`src/rtl/y86_pkg.sv`:
```
// Shared Y86-64 encodings for the execute stage: icodes, ALU functions,
// condition codes, CC bit layout and the jXX/cmovXX condition evaluator.
package y86_pkg;

  localparam logic [3:0] I_HALT   = 4'h0;
  localparam logic [3:0] I_NOP    = 4'h1;
  localparam logic [3:0] I_RRMOVQ = 4'h2;
  localparam logic [3:0] I_IRMOVQ = 4'h3;
  localparam logic [3:0] I_RMMOVQ = 4'h4;
  localparam logic [3:0] I_MRMOVQ = 4'h5;
  localparam logic [3:0] I_OPQ    = 4'h6;
  localparam logic [3:0] I_JXX    = 4'h7;
  localparam logic [3:0] I_CALL   = 4'h8;
  localparam logic [3:0] I_RET    = 4'h9;
  localparam logic [3:0] I_PUSHQ  = 4'hA;
  localparam logic [3:0] I_POPQ   = 4'hB;

  localparam logic [3:0] ALU_ADD = 4'h0;
  localparam logic [3:0] ALU_SUB = 4'h1;
  localparam logic [3:0] ALU_AND = 4'h2;
  localparam logic [3:0] ALU_XOR = 4'h3;
  localparam logic [3:0] ALU_MUL = 4'h4;

  localparam logic [3:0] C_ALL = 4'h0;
  localparam logic [3:0] C_LE  = 4'h1;
  localparam logic [3:0] C_L   = 4'h2;
  localparam logic [3:0] C_E   = 4'h3;
  localparam logic [3:0] C_NE  = 4'h4;
  localparam logic [3:0] C_GE  = 4'h5;
  localparam logic [3:0] C_G   = 4'h6;

  localparam int CC_ZF = 0;
  localparam int CC_SF = 1;
  localparam int CC_OF = 2;
  localparam logic [2:0] CC_RESET = 3'b001;
  localparam logic [3:0] REG_NONE = 4'hF;

  typedef enum logic {S_IDLE = 1'b0, S_BUSY = 1'b1} mul_state_e;

  function automatic logic cond_eval(input logic [2:0] cc, input logic [3:0] ifun);
    logic lt;
    lt = cc[CC_SF] ^ cc[CC_OF];
    case (ifun)
      C_ALL:   cond_eval = 1'b1;
      C_LE:    cond_eval = lt | cc[CC_ZF];
      C_L:     cond_eval = lt;
      C_E:     cond_eval = cc[CC_ZF];
      C_NE:    cond_eval = ~cc[CC_ZF];
      C_GE:    cond_eval = ~lt;
      C_G:     cond_eval = ~lt & ~cc[CC_ZF];
      default: cond_eval = 1'b0;
    endcase
  endfunction

endpackage

```
`src/rtl/exec_alu_core.sv`:
```
// Combinational Y86 ALU: ADD/SUB(b-a)/AND/XOR with ZF/SF/OF flags.
module exec_alu_core
  import y86_pkg::*;
#(
  parameter int WIDTH = 64
) (
  input  logic [WIDTH-1:0] alu_a,
  input  logic [WIDTH-1:0] alu_b,
  input  logic [3:0]       alufun,
  output logic [WIDTH-1:0] res,
  output logic             zf,
  output logic             sf,
  output logic             of
);

  logic sa, sb, sr;

  always_comb begin
    res = '0;
    case (alufun)
      ALU_ADD: res = alu_b + alu_a;
      ALU_SUB: res = alu_b - alu_a;
      ALU_AND: res = alu_b & alu_a;
      ALU_XOR: res = alu_b ^ alu_a;
      default: res = '0;
    endcase
    sa = alu_a[WIDTH-1];
    sb = alu_b[WIDTH-1];
    sr = res[WIDTH-1];
    zf = (res == '0);
    sf = sr;
    case (alufun)
      ALU_ADD: of = (sa == sb) && (sr != sa);
      ALU_SUB: of = (sa != sb) && (sr != sb);
      default: of = 1'b0;
    endcase
  end

endmodule

```
`src/rtl/execute_pipe.sv`:
```
// Pipelined Y86-64 execute stage with valid/ready on both sides and a
// registered CC file. Optional iterative multiply under EXEC_MUL_EN.
module execute_pipe
  import y86_pkg::*;
#(
  parameter int WIDTH = 64
) (
  input  logic             clk,
  input  logic             rst_n,
  input  logic             in_valid,
  output logic             in_ready,
  input  logic [3:0]       in_icode,
  input  logic [3:0]       in_ifun,
  input  logic [WIDTH-1:0] in_valC,
  input  logic [WIDTH-1:0] in_valA,
  input  logic [WIDTH-1:0] in_valB,
  input  logic [3:0]       in_dstE,
  input  logic             flush,
  input  logic             cc_inhibit,
  output logic             out_valid,
  input  logic             out_ready,
  output logic [3:0]       out_icode,
  output logic [WIDTH-1:0] out_valE,
  output logic [WIDTH-1:0] out_valA,
  output logic [3:0]       out_dstE,
  output logic             out_cnd,
  output logic             out_err,
  output logic [2:0]       cc,
  output logic             busy
);

`ifdef EXEC_MUL_EN
  localparam logic [3:0] OP_MAX = ALU_MUL;
`else
  localparam logic [3:0] OP_MAX = ALU_XOR;
`endif

  logic [WIDTH-1:0] alu_a, alu_b, alu_res;
  logic [3:0]       alufun;
  logic             alu_zf, alu_sf, alu_of;
  logic             is_op, op_err, take_cnd, accept, is_mul;

  logic             out_valid_q, out_valid_d;
  logic [3:0]       out_icode_q, out_icode_d;
  logic [WIDTH-1:0] out_vale_q, out_vale_d;
  logic [WIDTH-1:0] out_vala_q, out_vala_d;
  logic [3:0]       out_dste_q, out_dste_d;
  logic             out_cnd_q, out_cnd_d;
  logic             out_err_q, out_err_d;
  logic [2:0]       cc_q, cc_d;

  always_comb begin
    alu_a = '0;
    case (in_icode)
      I_RRMOVQ, I_OPQ:              alu_a = in_valA;
      I_IRMOVQ, I_RMMOVQ, I_MRMOVQ: alu_a = in_valC;
      I_CALL, I_PUSHQ:              alu_a = {WIDTH{1'b0}} - WIDTH'(8);
      I_RET, I_POPQ:                alu_a = WIDTH'(8);
      default:                      alu_a = '0;
    endcase
    alu_b = '0;
    case (in_icode)
      I_RMMOVQ, I_MRMOVQ, I_OPQ, I_CALL, I_RET, I_PUSHQ, I_POPQ: alu_b = in_valB;
      default: alu_b = '0;
    endcase
    alufun = (in_icode == I_OPQ) ? in_ifun : ALU_ADD;
  end

  exec_alu_core #(.WIDTH(WIDTH)) u_alu (
    .alu_a  (alu_a),
    .alu_b  (alu_b),
    .alufun (alufun),
    .res    (alu_res),
    .zf     (alu_zf),
    .sf     (alu_sf),
    .of     (alu_of)
  );

  always_comb begin
    is_op    = (in_icode == I_OPQ);
    op_err   = is_op && (in_ifun > OP_MAX);
    // Conditions always read the CC state from before this op's own update.
    take_cnd = (in_icode == I_JXX || in_icode == I_RRMOVQ) ? cond_eval(cc_q, in_ifun) : 1'b0;
    accept   = in_valid && in_ready && !flush;
  end

`ifdef EXEC_MUL_EN
  localparam int CW = (WIDTH > 1) ? $clog2(WIDTH) : 1;

  mul_state_e       state_q, state_d;
  logic [CW-1:0]    mul_cnt_q, mul_cnt_d;
  logic [WIDTH-1:0] mul_acc_q, mul_acc_d;
  logic [WIDTH-1:0] mul_mcand_q, mul_mcand_d;
  logic [WIDTH-1:0] mul_mplier_q, mul_mplier_d;
  logic [WIDTH-1:0] mul_vala_q, mul_vala_d;
  logic [3:0]       mul_dste_q, mul_dste_d;
  logic             mul_done, mul_stall;

  assign is_mul = is_op && (in_ifun == ALU_MUL);

  always_ff @(posedge clk or negedge rst_n) begin
    if (!rst_n) begin
      state_q      <= S_IDLE;
      mul_cnt_q    <= '0;
      mul_acc_q    <= '0;
      mul_mcand_q  <= '0;
      mul_mplier_q <= '0;
      mul_vala_q   <= '0;
      mul_dste_q   <= REG_NONE;
    end else begin
      state_q      <= state_d;
      mul_cnt_q    <= mul_cnt_d;
      mul_acc_q    <= mul_acc_d;
      mul_mcand_q  <= mul_mcand_d;
      mul_mplier_q <= mul_mplier_d;
      mul_vala_q   <= mul_vala_d;
      mul_dste_q   <= mul_dste_d;
    end
  end

  always_comb begin
    state_d = state_q;
    case (state_q)
      S_IDLE:  if (accept && is_mul) state_d = S_BUSY;
      S_BUSY:  if (flush || mul_done) state_d = S_IDLE;
      default: state_d = S_IDLE;
    endcase
  end

  always_comb begin
    busy      = (state_q == S_BUSY);
    mul_stall = out_valid_q && !out_ready;
    mul_done  = busy && (mul_cnt_q == '0) && !mul_stall;
  end

  // One shift-add step per BUSY cycle; the last step is held while the
  // output register is still occupied so the product is never lost.
  always_comb begin
    mul_cnt_d    = mul_cnt_q;
    mul_acc_d    = mul_acc_q;
    mul_mcand_d  = mul_mcand_q;
    mul_mplier_d = mul_mplier_q;
    mul_vala_d   = mul_vala_q;
    mul_dste_d   = mul_dste_q;
    if (accept && is_mul) begin
      mul_cnt_d    = CW'(WIDTH - 1);
      mul_acc_d    = '0;
      mul_mcand_d  = in_valA;
      mul_mplier_d = in_valB;
      mul_vala_d   = in_valA;
      mul_dste_d   = in_dstE;
    end else if (busy && !(mul_cnt_q == '0 && mul_stall)) begin
      mul_acc_d    = mul_acc_q + (mul_mplier_q[0] ? mul_mcand_q : '0);
      mul_mcand_d  = mul_mcand_q << 1;
      mul_mplier_d = mul_mplier_q >> 1;
      if (mul_cnt_q != '0) mul_cnt_d = mul_cnt_q - 1'b1;
    end
  end

  assign in_ready = (state_q == S_IDLE) && (!out_valid_q || out_ready);
`else
  assign is_mul   = 1'b0;
  assign busy     = 1'b0;
  assign in_ready = !out_valid_q || out_ready;
`endif

  always_comb begin
    out_valid_d = out_valid_q;
    out_icode_d = out_icode_q;
    out_vale_d  = out_vale_q;
    out_vala_d  = out_vala_q;
    out_dste_d  = out_dste_q;
    out_cnd_d   = out_cnd_q;
    out_err_d   = out_err_q;
    cc_d        = cc_q;
    if (flush) begin
      out_valid_d = 1'b0;
    end else if (accept && !is_mul) begin
      out_valid_d = 1'b1;
      out_icode_d = in_icode;
      out_vale_d  = op_err ? '0 : alu_res;
      out_vala_d  = in_valA;
      out_dste_d  = (in_icode == I_RRMOVQ && !take_cnd) ? REG_NONE : in_dstE;
      out_cnd_d   = take_cnd;
      out_err_d   = op_err;
      if (is_op && !op_err && !cc_inhibit) cc_d = {alu_of, alu_sf, alu_zf};
`ifdef EXEC_MUL_EN
    end else if (mul_done) begin
      out_valid_d = 1'b1;
      out_icode_d = I_OPQ;
      out_vale_d  = mul_acc_d;
      out_vala_d  = mul_vala_q;
      out_dste_d  = mul_dste_q;
      out_cnd_d   = 1'b0;
      out_err_d   = 1'b0;
      if (!cc_inhibit) cc_d = {1'b0, mul_acc_d[WIDTH-1], (mul_acc_d == '0)};
`endif
    end else if (out_ready) begin
      out_valid_d = 1'b0;
    end
  end

  always_ff @(posedge clk or negedge rst_n) begin
    if (!rst_n) begin
      out_valid_q <= 1'b0;
      out_icode_q <= '0;
      out_vale_q  <= '0;
      out_vala_q  <= '0;
      out_dste_q  <= REG_NONE;
      out_cnd_q   <= 1'b0;
      out_err_q   <= 1'b0;
      cc_q        <= CC_RESET;
    end else begin
      out_valid_q <= out_valid_d;
      out_icode_q <= out_icode_d;
      out_vale_q  <= out_vale_d;
      out_vala_q  <= out_vala_d;
      out_dste_q  <= out_dste_d;
      out_cnd_q   <= out_cnd_d;
      out_err_q   <= out_err_d;
      cc_q        <= cc_d;
    end
  end

  assign out_valid = out_valid_q;
  assign out_icode = out_icode_q;
  assign out_valE  = out_vale_q;
  assign out_valA  = out_vala_q;
  assign out_dstE  = out_dste_q;
  assign out_cnd   = out_cnd_q;
  assign out_err   = out_err_q;
  assign cc        = cc_q;

endmodule
```
`config.mk`:
```
export PLATFORM = ihp-sg13g2
export DESIGN_NAME = execute_pipe
export DESIGN_NICKNAME = d
export VERILOG_FILES = /design/src/rtl/y86_pkg.sv /design/src/rtl/exec_alu_core.sv /design/src/rtl/execute_pipe.sv
export SDC_FILE = /design/constraint.sdc
export NUM_CORES = 1
export LEC_CHECK = 0
export ABC_AREA = 0
export BUFFER_PORTS_ARGS = -buffer_cell sg13g2_buf_4
export CAP_MARGIN = 20
export CORE_MARGIN = 24
export CORE_UTILIZATION = 30
export CTS_CLUSTER_SIZE = 5
export DETAILED_ROUTE_END_ITERATION = 10
export GPL_ROUTABILITY_DRIVEN = 0
export PLACE_DENSITY = 0.42
export SYNTH_ARGS = -nofsm -noshare
export SYNTH_HDL_FRONTEND = slang
export SYNTH_SLANG_ARGS = --single-unit
```
`constraint.sdc`:
```
create_clock -name clk -period 11.7 [get_ports clk]
set_input_delay 0.585 -clock clk [delete_from_list [all_inputs] [get_ports clk]]
set_output_delay 0.585 -clock clk [all_outputs]
set_load 0.01 [all_outputs]
```
==> summary.md, run 1 <==
| Metric | Value |
|---|---|
| CTS Sinks | ~140 |
| Core Box Area | 130,000 sq um |
| Maximum clock frequency | 0.143 GHz |
| I/O Buffers | 352 |
| DR pass1 iterations | 5 |
| Num CTS Buffers | 49 |
| Final setup fails | 0 |
| Hold Vio Cnt, Final | 0 |
| Chip height | around 400 um |
| H-tree Lvls | 5 |
| Status | finished, violations left |
| PostCTS Resize Cnt | 0 |
| Post-place setup slack | 4.52 ns |
| Routed WL | roughly 140,000 um |
| Crit path required time | around 12 ns |
| Clock power share | 34.9% |
| N_diodes | 0 |
| Worst setup SP type | primary input |
| Standard-cell rows | 95 |
| Pwr per Cell Area | 56.1 nW/um^2 |
| Max-fanout violation count | 1 |
| #FFs+latches synth | between 100 and 150 |
| Yosys warning count | 1 |
| Worst setup margin | around 4.7 ns |
| Fin crit share | 59.8% |
| Min Tclk post-route | 7.00 ns |
| Vias in the first global route | 24.5k |
| Register area | 6960 sq um |
| Commonest cells in the netlist | o21ai_1 (400), nand2_1 (305), nor2_1 (243) |
| Initial antenna violation count | 0 |
| Iter 0 DRT Violations | approximately 1.8k |
| Top Ports | 354 |
| Die width | 410 um |
| Clk root buf | buf_16 |
| LEAKAGE | about 5600 nW |
| Worst-Skew Late Latency | 0.32 ns |
| Die Footprint | 168,000 sq um |
| Syn nets | 3,469 |
| Peak supply drop | 1950 uV |
| Internal Power | 1.73 mW |
| Via count | about 25k |
| First-pass GRT wire length | 203,000 um |
| Crit path kind | in -> reg |
| P_sw | 0.723 mW |
| Synthesized instance count | 3,259 |
| Final Util | 33.7% |
| Setup Total Neg Slack | 0 ns |
| DRC violations left | 0 |
| Routed Antenna Nets | 0 |
| Multi-input logic area | 26,700 sq um |
| Max-slew headroom | 72.5% |
| CTS tree | done |
| Max-Cap Viols | 0 |
| Sequential area share after synthesis | 17.7% |
| Ranking of synthesized cells by area | dfrbpq_1 (18%), o21ai_1 (9.3%), mux2_1 (5.9%), nand2_1 (5.6%), xnor2_1 (5.4%) |
| Share of the synthesized area in the top cell type | 17.7% |
| Most frequent cell after synthesis | o21ai_1 |
| Area leader, netlist | dfrbpq_1 |
| Clk_skew | 0.0282 ns |
| Fillcell total | 8,878 |
| Initial Util | 30.2% |
| GRT Total Usage | 10.9% |
| Vias per cell | a little over 7 |
| Failing checks | fanout limit |
| Grt ovf | 0 |
| Critical path peak fanout | 8 |
| Switching share of power | 29.4% |
| Synth Area per Inst | 12.0 sq um |
| Measured slew at the worst slew-check pin | approximately 0.69 ns |
| Tapcells | 0 |
| Largest net degree at the start of global routing | 17 |
| Flop pwr share | 33.6% |
| Clock transition at path regs | 0.02 ns |
| Comb pwr share | between 30% and 40% |
| Post-CTS Hold Buffers | 0 |
| Clk buf depth | 3 |
| Worst Path Arrival | ~7 ns |
| Placed wire-length estimate | 122,000 um |
| Area grow syn2layout | 11.6% |
| Slew Limit Fails | 0 |
| Synth Flop Type | dfrbpq_1 |
| RSZ-0062 raised after global routing | no |
| Nets | 3,715 |
| WL per Instance | about 40 um |
| Crit end category | flop |
| Share of cells above drive strength 1 | about an eighth |
| Synthesized area | approximately 39,000 sq um |
| Synth unique cells | 42 |
| Hold Path Class | reg -> reg |
| Post-CTS Setup Bufs | 0 |
-- placed cells by master, fill, tap and decap left out, types with 8 or more instances in the layout --
| master | Yosys | routed |
|---|---|---|
| a21o_1 | 67 | 67 |
| a21oi_1 | 206 | 206 |
| a21oi_2 | 8 | 8 |
| a221oi_1 | 92 | 92 |
| a22oi_1 | 105 | 105 |
| and2_1 | 87 | 87 |
| and3_1 | 18 | 18 |
| and4_1 | 25 | 25 |
| buf_1 | 227 | 292 |
| buf_16 | 11 | 49 |
| buf_4 | 69 | 352 |
| dfrbpq_1 | 142 | 142 |
| inv_1 | 114 | 128 |
| mux2_1 | 127 | 127 |
| nand2_1 | 305 | 305 |
| nand2b_1 | 44 | 44 |
| nand3_1 | 132 | 132 |
| nand3b_1 | 76 | 76 |
| nand4_1 | 81 | 81 |
| nor2_1 | 243 | 243 |
| nor2b_1 | 37 | 37 |
| nor3_1 | 111 | 111 |
| nor3_2 | 18 | 18 |
| nor4_1 | 50 | 50 |
| nor4_2 | 17 | 17 |
| o21ai_1 | 400 | 400 |
| or2_1 | 37 | 37 |
| or3_1 | 35 | 35 |
| or4_1 | 21 | 21 |
| xnor2_1 | 146 | 146 |
| xor2_1 | 42 | 42 |
-- layer usage --
layer   part of all wire, %  global-route usage (%)  wire length (um)  up-vias
Metal1                    -                       -                 -    12019
Metal2                   51                    26.7             72700    12012
Metal3                   44                    17.4             63800      960
Metal4                  4.6                   0.363              6550       22
Metal5                 0.25                  0.0305               354        -
-- power by group through the flow --
stage,combinational [mW],sequential [mW],clock (mW)
5_1_grt,0.846,0.836,0.895
6_report,0.775,0.827,0.857
3_3_place_gp,0.775,0.832,0
3_5_place_dp,0.774,0.833,0
2_1_floorplan,0.450,0.840,0
4_1_cts,0.778,0.829,0.865
-- state kept, by name, summed over array words and instances, names as in the netlist --
register,count
cc,3
out_cnd,1
out_dstE,4
out_err,1
out_icode,4
out_valA,64
out_valE,64
out_valid,1
-- cell type report --
class | instances | area share, %
Clock buffer | 49 | 5.07
Tie cell | 1 | 0.0166
Sequential cell | 142 | 15.9
Timing Repair Buffer | 644 | 16.5
Clock inverter | 14 | 0.174
Inverter | 116 | 1.45
Multi-Input combinational cell | 2551 | 60.9
-- cells by family (layout without fill, tap and decap cells) --
kind of cell | count (synthesis) | in the layout | synth area share [%]
DFF | 142 | 142 | 17.7
buffers and inverters | 565 | 823 | 14.3
other | 1 | 1 | 0.0185
AOI/OAI and AO/OA | 879 | 879 | 22.8
xor gates and xnor gates | 188 | 188 | 6.96
muxes | 128 | 128 | 5.93
and+or+nand+nor | 1356 | 1356 | 32.3
-- metrics by stage --
stage                     hold WS [ns]  cells  cell area [sq um]  total power, mW
after floorplan                  0.263   3259              39200             1.29
after global placement           0.276   3454              41500             1.61
after detailed placement         0.276   3454              41500             1.61
after CTS                        0.281   3517              43800             2.47
after global routing             0.250   3517              43800             2.58
final                            0.278   3517              43800             2.46
-- path summary, 6_finish.rpt --
path,startpoint,to,slack [ns],cells after the start
setup / recovery,in_icode[2],cc[0]$_DFFE_PN1P_,4.70,28
hold / removal,out_dstE[3]$_DFFE_PN1P_,out_dstE[3]$_DFFE_PN1P_,0.28,2
setup reg to reg,out_valid$_DFFE_PN0P_,out_valE[19]$_DFFE_PN0P_,9.21,13
hold reg to reg,out_dstE[3]$_DFFE_PN1P_,out_dstE[3]$_DFFE_PN1P_,0.28,2
max in group asynchronous,rst_n,out_valA[34]$_DFFE_PN0P_,9.76,6
min in group asynchronous,rst_n,out_valE[51]$_DFFE_PN0P_,0.46,1
-- worst max-delay path, cell delays in order --
cell	delay, ns
buf_4	0.07
buf_1	0.16
buf_1	0.19
buf_1	0.19
inv_2	0.12
buf_1	0.15
buf_1	0.19
buf_1	0.19
a22oi_1	0.39
nand4_1	0.58
nor4_1	0.67
nand4_1	0.43
nand2_1	0.18
xnor2_1	0.19
or2_1	0.17
nor2_1	0.06
nor2b_2	0.10
a221oi_1	0.36
nor2b_1	0.21
xnor2_1	0.08
a21oi_1	0.20
nand4_1	0.17
nor4_1	0.44
nand4_1	0.29
nor4_2	0.27
nand4_1	0.25
nor4_2	0.18
a22oi_1	0.08
No activity file was read; power rests on OpenSTA's default activity.
==> run 2: changes to the inputs <==
--- a/config.mk
+++ b/config.mk
@@ -13,7 +13,7 @@
 export CTS_CLUSTER_SIZE = 5
 export DETAILED_ROUTE_END_ITERATION = 10
 export GPL_ROUTABILITY_DRIVEN = 0
-export PLACE_DENSITY = 0.42
+export PLACE_DENSITY = 0.44
 export SYNTH_ARGS = -nofsm -noshare
 export SYNTH_HDL_FRONTEND = slang
 export SYNTH_SLANG_ARGS = --single-unit
==> constraint.sdc (replaced) <==
create_clock -name clk -period 6.15 [get_ports clk]
set_input_delay 0.3075 -clock clk [delete_from_list [all_inputs] [get_ports clk]]
set_output_delay 0.3075 -clock clk [all_outputs]
set_load 0.01 [all_outputs]
==> run 2 against run 1 <==
The run still ends with fanout limit unresolved. Die area did not move. Sequential share of layout area fell by 0.25 points. Sequential power is 90% higher. Sequential cell count unchanged. Core utilization increased by 0.54 points. Global-route usage up 0.18 points. Clock power increased by 90%. Clock-buffer cell count unchanged. Setup slack lost 4.1 ns. Register-to-register slack worse by 5.1 ns.
==> summary.md, run 2 (synthesis results as in run 1) <==
| Metric | Value |
|---|---|
| Nets | 3,797 (+2.2%) |
| Flop pwr share | 33.5% (about the same) |
| Switching share of power | 29.6% (+0.14 points) |
| Crit end category | flop |
| Commonest non-fill, non-tap cell in the layout | o21ai_1 |
| Fin crit share | 90.3% |
| Failing checks | fanout limit |
| Clk root buf | buf_16 |
| Chip height | 410 um (unchanged) |
| CTS Sinks | 142 (unchanged) |
| Worst R2R End | out_valE[20]$_DFFE_PN0P_ |
| Final setup fails | 0 (unchanged) |
| Min-delay src | in_dstE[3] |
| Worst-Skew Late Latency | 0.32 ns (about the same) |
| Share of cells above drive strength 1 | 13.7% (+0.39 points) |
| WHS Endpoint | out_dstE[3]$_DFFE_PN1P_ |
| Internal Power | 3.30 mW (+91%) |
| Min Tclk post-route | 5.55 ns |
| Placed cell areas | 42,100 sq um (+1.5%) |
| Clk_skew | 0.0293 ns (+0.00107 ns) |
| Worst Path Arrival | 5.73 ns (-1.45 ns) |
| Grt ovf | 0 (unchanged) |
| Max-slew headroom | 75.7% (+3.2 points) |
| Crit path required time | 6.33 ns (-5.55 ns) |
| Die Footprint | 168,000 sq um (unchanged) |
| Tapcells | 0 (unchanged) |
| Slew Limit Fails | 0 (unchanged) |
| Critical path peak fanout | 8 (unchanged) |
| Total design power | 4.70 mW (+91%) |
| I/O Buffers | 352 (unchanged) |
| Area grow syn2layout | 13.4% |
| Vias in the first global route | 24.8k (+1.3%) |
| Hold Path Class | in -> reg |
| PostCTS Resize Cnt | 0 (unchanged) |
| Clock transition at path regs | 0.02 ns (about the same) |
| WL per Instance | 40.6 um (-0.48%) |
| Largest net degree at the start of global routing | 17 (unchanged) |
| Vias per cell | 7.13 (+0.30%) |
| CTS tree | done |
| Routed WL | 146,000 um (+1.8%) |
| Worst setup SP type | primary input |
| DR pass1 iterations | 5 (unchanged) |
| Core Box Area | 130,000 sq um (unchanged) |
| Fillcell total | 8,829 (-0.55%) |
| Reg2reg path depth | 10 (-3) |
| Initial antenna violation count | 0 (unchanged) |
| GRT Total Usage | 11.1% (+0.18 points) |
| Commonest non-fill, non-tap cells in the layout | o21ai_1 (400), buf_4 (354), buf_1 (345) |
| Register area | 6960 sq um (unchanged) |
| R2R setup slack | 4.08 ns (-5.13 ns) |
| Num CTS Buffers | 49 (unchanged) |
| RSZ-0062 raised after global routing | no |
| Hold Path Stages | 2 (unchanged) |
| Setup Total Neg Slack | 0 ns (unchanged) |
| DRC violations left | 0 (unchanged) |
| Max-Cap Viols | 0 (unchanged) |
| Clk buf depth | 3 (unchanged) |
| Placed wire-length estimate | 125,000 um (+1.9%) |
| Die width | 410 um (unchanged) |
| Comb pwr share | 31.7% (+0.2 points) |
| Measured slew at the worst slew-check pin | 0.610 ns (-0.0793 ns) |
| Worst Hold Slack | 0.146 ns (-0.132 ns) |
| Routed Antenna Nets | 0 (unchanged) |
| First-pass GRT wire length | 206,000 um (+1.8%) |
| Top Ports | 354 (unchanged) |
| Initial Util | 30.2% (unchanged) |
| Pwr per Cell Area | 106 nW/um^2 (+88%) |
| Post-CTS Setup Bufs | 0 (unchanged) |
| LEAKAGE | 5550 nW (-0.46%) |
| N_diodes | 0 (unchanged) |
| Critical path origin | in_icode[3] |
| Max-fanout violation count | 1 (unchanged) |
| Iter 0 DRT Violations | 1,940 (+8.3%) |
| Fin area | 44,500 sq um (+1.6%) |
| Standard-cell rows | 95 (unchanged) |
| Multi-input logic area | 26,700 sq um (unchanged) |
| Maximum clock frequency | ~0.18 GHz |
| Peak supply drop | 4690 uV (+140%) |
| P_sw | 1.39 mW (+92%) |
| Via count | 25.7k (+2.6%) |
| Final Util | 34.3% (+0.54 points) |
| H-tree Lvls | 5 (unchanged) |
| Crit path kind | in -> reg |
| Hold Vio Cnt, Final | 0 (unchanged) |
| RR Startpoint | out_valid$_DFFE_PN0P_ |
| Status | finished, violations left |
| Clock power share | 34.8% (about the same) |
run 2: cell count changes in the layout (fill, tap and decap cells not counted), sizes merged:
cell,before,now
buf,693,771
dlygate4sd3,0,4
run 2: metrics by stage:
stage	cells	worst slack [ns]
after global placement	3532	0.253
after detailed placement	3532	0.150
after floorplan	3259	2.03
final	3599	0.595
after global routing	3599	0.0770
after CTS	3595	0.543
run 2: final cells by class:
type | instances | share of cell area (%)
clock buffers | 49 | 4.99
clock inverters | 14 | 0.171
inverters | 116 | 1.43
multi-input cells | 2551 | 59.9
flip-flops and latches | 142 | 15.6
tie cells | 1 | 0.0163
repair buffers | 726 | 17.8
run 2: power by group through the flow:
stage	Clock (mW)	Combinational (mW)	Sequential, mW
floorplan	0	0.855	1.60
global placement	0	1.49	1.58
detailed placement	0	1.49	1.59
CTS	1.65	1.49	1.58
global route	1.71	1.62	1.60
finish	1.63	1.49	1.57
run 2: worst max-delay path: stages:
cell and delay (ns):
buf_4 0.08, buf_1 0.16, nand3b_1 0.17, buf_1 0.19, buf_1 0.18, nor3_1 0.09, nor3_2 0.24, nand4_1 0.41
buf_1 0.23, nor3_1 0.25, mux2_1 0.20, nor2_2 0.09, a22oi_1 0.12, o21ai_1 0.19, a221oi_1 0.38, a21o_1 0.31
xnor2_1 0.14, o21ai_1 0.11, or3_1 0.19, nor4_1 0.25, nand4_1 0.25, nor4_1 0.18, buf_1 0.11, nand4_1 0.18
nor4_2 0.21, nand4_1 0.26, nor4_2 0.18, a22oi_1 0.08
run 2: timing repair:
action                     in CTS  in global routing
setup endpoints to repair       0                  0
hold buffers                    0                  4
hold endpoints to repair        0                  4
run 2: how the worst max path moves through the flow:
stage | end | slack (ns)
floorplan | cc[0]$_DFFE_PN1P_ | 2.03
global placement | cc[0]$_DFFE_PN1P_ | 0.25
detailed placement | cc[0]$_DFFE_PN1P_ | 0.15
CTS | cc[0]$_DFFE_PN1P_ | 0.54
global route | cc[0]$_DFFE_PN1P_ | 0.08
finish | cc[0]$_DFFE_PN1P_ | 0.60
run 2: routing by layer:
metal   vias up  routed length (um)  global-route usage [%]
Metal5        -                  99                       0
Metal3     1139               64100                    17.4
Metal2    12338               73700                    27.4
Metal4       17                8140                   0.509
Metal1    12180                   -                       -
==> run 3: changes to the inputs <==
==> constraint.sdc (replaced) <==
create_clock -name clk -period 6.15 [get_ports clk]
set_input_delay 1.5375 -clock clk [delete_from_list [all_inputs] [get_ports clk]]
set_output_delay 1.5375 -clock clk [all_outputs]
set_load 0.01 [all_outputs]
==> run 3 against run 2 <==
The flow still finishes with violations (fanout limit). Fmax shrank 5.7%. Non-clock buffer count is 626 higher. Core utilization up 4.3 points. Register-to-register slack better by 0.14 ns. Critical path depth grew 8. Combinational power is 14% higher. Die area unchanged. Clock power about the same. Cell count increased by 17%. Worst hold slack improved by 0.13 ns. Setup slack worse by 0.34 ns.
==> summary.md, run 3 (synthesis results as in run 1) <==
| Metric | Value |
|---|---|
| Crit path kind | in -> reg |
| Via count | 27.8k (+8.1%) |
| Top Ports | 354 (unchanged) |
| Clock transition at path regs | 0.02 ns (about the same) |
| Crit end category | flop |
| GRT Total Usage | 11.4% (+0.35 points) |
| Setup Total Neg Slack | 0 ns (unchanged) |
| Clk buf depth | 3 (unchanged) |
| CTS tree | done |
| LEAKAGE | 5240 nW (-5.6%) |
| Crit-path slowest cell | or4_1 |
| I/O Buffers | 352 (unchanged) |
| Initial Util | 30.2% (unchanged) |
| Status | finished, violations left |
| Final Util | 38.6% (+4.3 points) |
| Largest net degree at the start of global routing | 17 (unchanged) |
| Max-slew headroom | 78.2% (+2.5 points) |
| Fin area | 50,100 sq um (+13%) |
| Fillcell total | 8,706 (-1.4%) |
| Metal2 wire length | 76,600 um (+3.8%) |
| DRC violations left | 0 (unchanged) |
| Max-fanout violation count | 1 (unchanged) |
| Commonest non-fill, non-tap cells in the layout | buf_1 (805), o21ai_1 (400), buf_4 (377) |
| Worst Path Arrival | 6.07 ns (+0.34 ns) |
| Worst stage delay on the critical path | 0.27 ns (-0.14 ns) |
| DR pass1 iterations | 5 (unchanged) |
| Die Footprint | 168,000 sq um (unchanged) |
| Nets | 4,423 (+16%) |
| Initial antenna violation count | 0 (unchanged) |
| Final setup fails | 0 (unchanged) |
| DR WL Metal3 | 65,600 um (+2.4%) |
| Routed Antenna Nets | 0 (unchanged) |
| Num CTS Buffers | 49 (unchanged) |
| Core Box Area | 130,000 sq um (unchanged) |
| Reg2reg path depth | 7 (-3) |
| Commonest non-fill, non-tap cell in the layout | buf_1 |
| Grt ovf | 0 (unchanged) |
| Clk_skew | 0.0269 ns (-0.00241 ns) |
| Share of cells above drive strength 1 | 16.2% (+2.5 points) |
| Placed wire-length estimate | 129,000 um (+3.7%) |
| Worst setup SP type | primary input |
| Worst Hold Slack | 0.281 ns (+0.134 ns) |
| Hold Path Class | reg -> reg |
| N_diodes | 0 (unchanged) |
| WL Metal4 | 8460 um (+4.0%) |
| Max-Cap Viols | 0 (unchanged) |
| Iter 0 DRT Violations | 1,973 (+1.7%) |
| Failing checks | fanout limit |
| Area grow syn2layout | 27.8% |
| Chip height | 410 um (unchanged) |
| Non-filler instance count after layout | 4,225 (+17%) |
| WL per Instance | 35.7 um (-12%) |
| Measured slew at the worst slew-check pin | 0.547 ns (-0.0624 ns) |
| Slew Limit Fails | 0 (unchanged) |
| Routed WL | 151,000 um (+3.2%) |
| Pwr per Cell Area | 97.9 nW/um^2 (-7.3%) |
| Vias per cell | 6.57 (-7.9%) |
| Die width | 410 um (unchanged) |
| Dpl cells | 4,124 (+17%) |
| CTS Sinks | 142 (unchanged) |
| Critical path peak fanout | 8 (unchanged) |
| Total design power | 4.91 mW (+4.4%) |
| Placed cell areas | 47,400 sq um (+12%) |
| Min Tclk post-route | 5.89 ns (+0.338 ns) |
| Fin crit share | 95.8% (+5.5 points) |
| Post-place setup slack | -0.283 ns (-0.433 ns) |
| Vias in the first global route | 26.9k (+8.8%) |
| Tapcells | 0 (unchanged) |
| Clk root buf | buf_16 |
| Worst-Skew Late Latency | 0.32 ns (about the same) |
| Maximum clock frequency | 0.170 GHz (-5.7%) |
| Standard-cell rows | 95 (unchanged) |
| First-pass GRT wire length | 215,000 um (+4.1%) |
| Hold Vio Cnt, Final | 0 (unchanged) |
| H-tree Lvls | 5 (unchanged) |
| Crit path required time | 6.32 ns (about the same) |
| Peak supply drop | 2730 uV (-42%) |
| Hold Path Stages | 2 (unchanged) |
| Worst setup margin | 0.258 ns (-0.338 ns) |
| Most used cell, CP | buf_1 |
## run 3: cell types whose count changed in the layout (fill, tap and decap cells not counted), moves of 4 or more
cell / delta
buf_1: +460
buf_2: +110
buf_8: +36
buf_4: +23
nor4_1: -5
nor4_2: +5
dlygate4sd3_1: -4
nor3_1: -4
nor3_2: +4
## run 3: worst max-delay path, delay by kind of cell
kind,cells,cell delay (ns)
buffers and inverters,14,1.42
AND/OR/NAND/NOR,15,2.25
AO/OA/AOI/OAI,6,0.73
XOR/XNOR,1,0.12
## run 3: final cells by class
cell class / count / area [sq um] / area share, %
Sequential cell: 142 / 6960 / 13.9
Clock inverter: 14 / 76.2 / 0.152
Timing Repair Buffer: 1352 / 13400 / 26.8
Multi-Input combinational cell: 2551 / 26800 / 53.5
Tie cell: 1 / 7.26 / 0.0145
Clock buffer: 49 / 2220 / 4.43
Inverter: 116 / 635 / 1.27
## run 3: what timing repair did
action	in CTS	in global routing
endpoints found under the hold margin	0	0
setup buffers	0	38
resized for setup	0	35
hold buffers	0	0
setup endpoints to repair	0	2
## run 3: layer usage
layer   up-vias  share of wire [%]  global-route usage, %
Metal4       20                5.6                  0.521
Metal5        -               0.11                      0
Metal2    13106                 51                   28.5
Metal3     1167                 44                   17.8
Metal1    13458                  -                      -
## run 3: path summary, 6_finish.rpt
path                                          start                        to  slack, ns
setup / recovery                        in_icode[3]         cc[0]$_DFFE_PN1P_       0.26
hold / removal             out_valE[41]$_DFFE_PN0P_  out_valE[41]$_DFFE_PN0P_       0.28
setup reg to reg              out_valid$_DFFE_PN0P_  out_valE[17]$_DFFE_PN0P_       4.22
hold reg to reg            out_valE[41]$_DFFE_PN0P_  out_valE[41]$_DFFE_PN0P_       0.28
max in group asynchronous                     rst_n   out_dstE[1]$_DFFE_PN1P_       3.46
min in group asynchronous                     rst_n  out_valE[48]$_DFFE_PN0P_       1.46
## run 3: power by group
group	total (mW)	internal [mW]	switching [mW]
logic	1.70	0.798	0.902
clock network	1.64	1.16	0.470
registers	1.57	1.50	0.0746
total	4.91	3.46	1.45
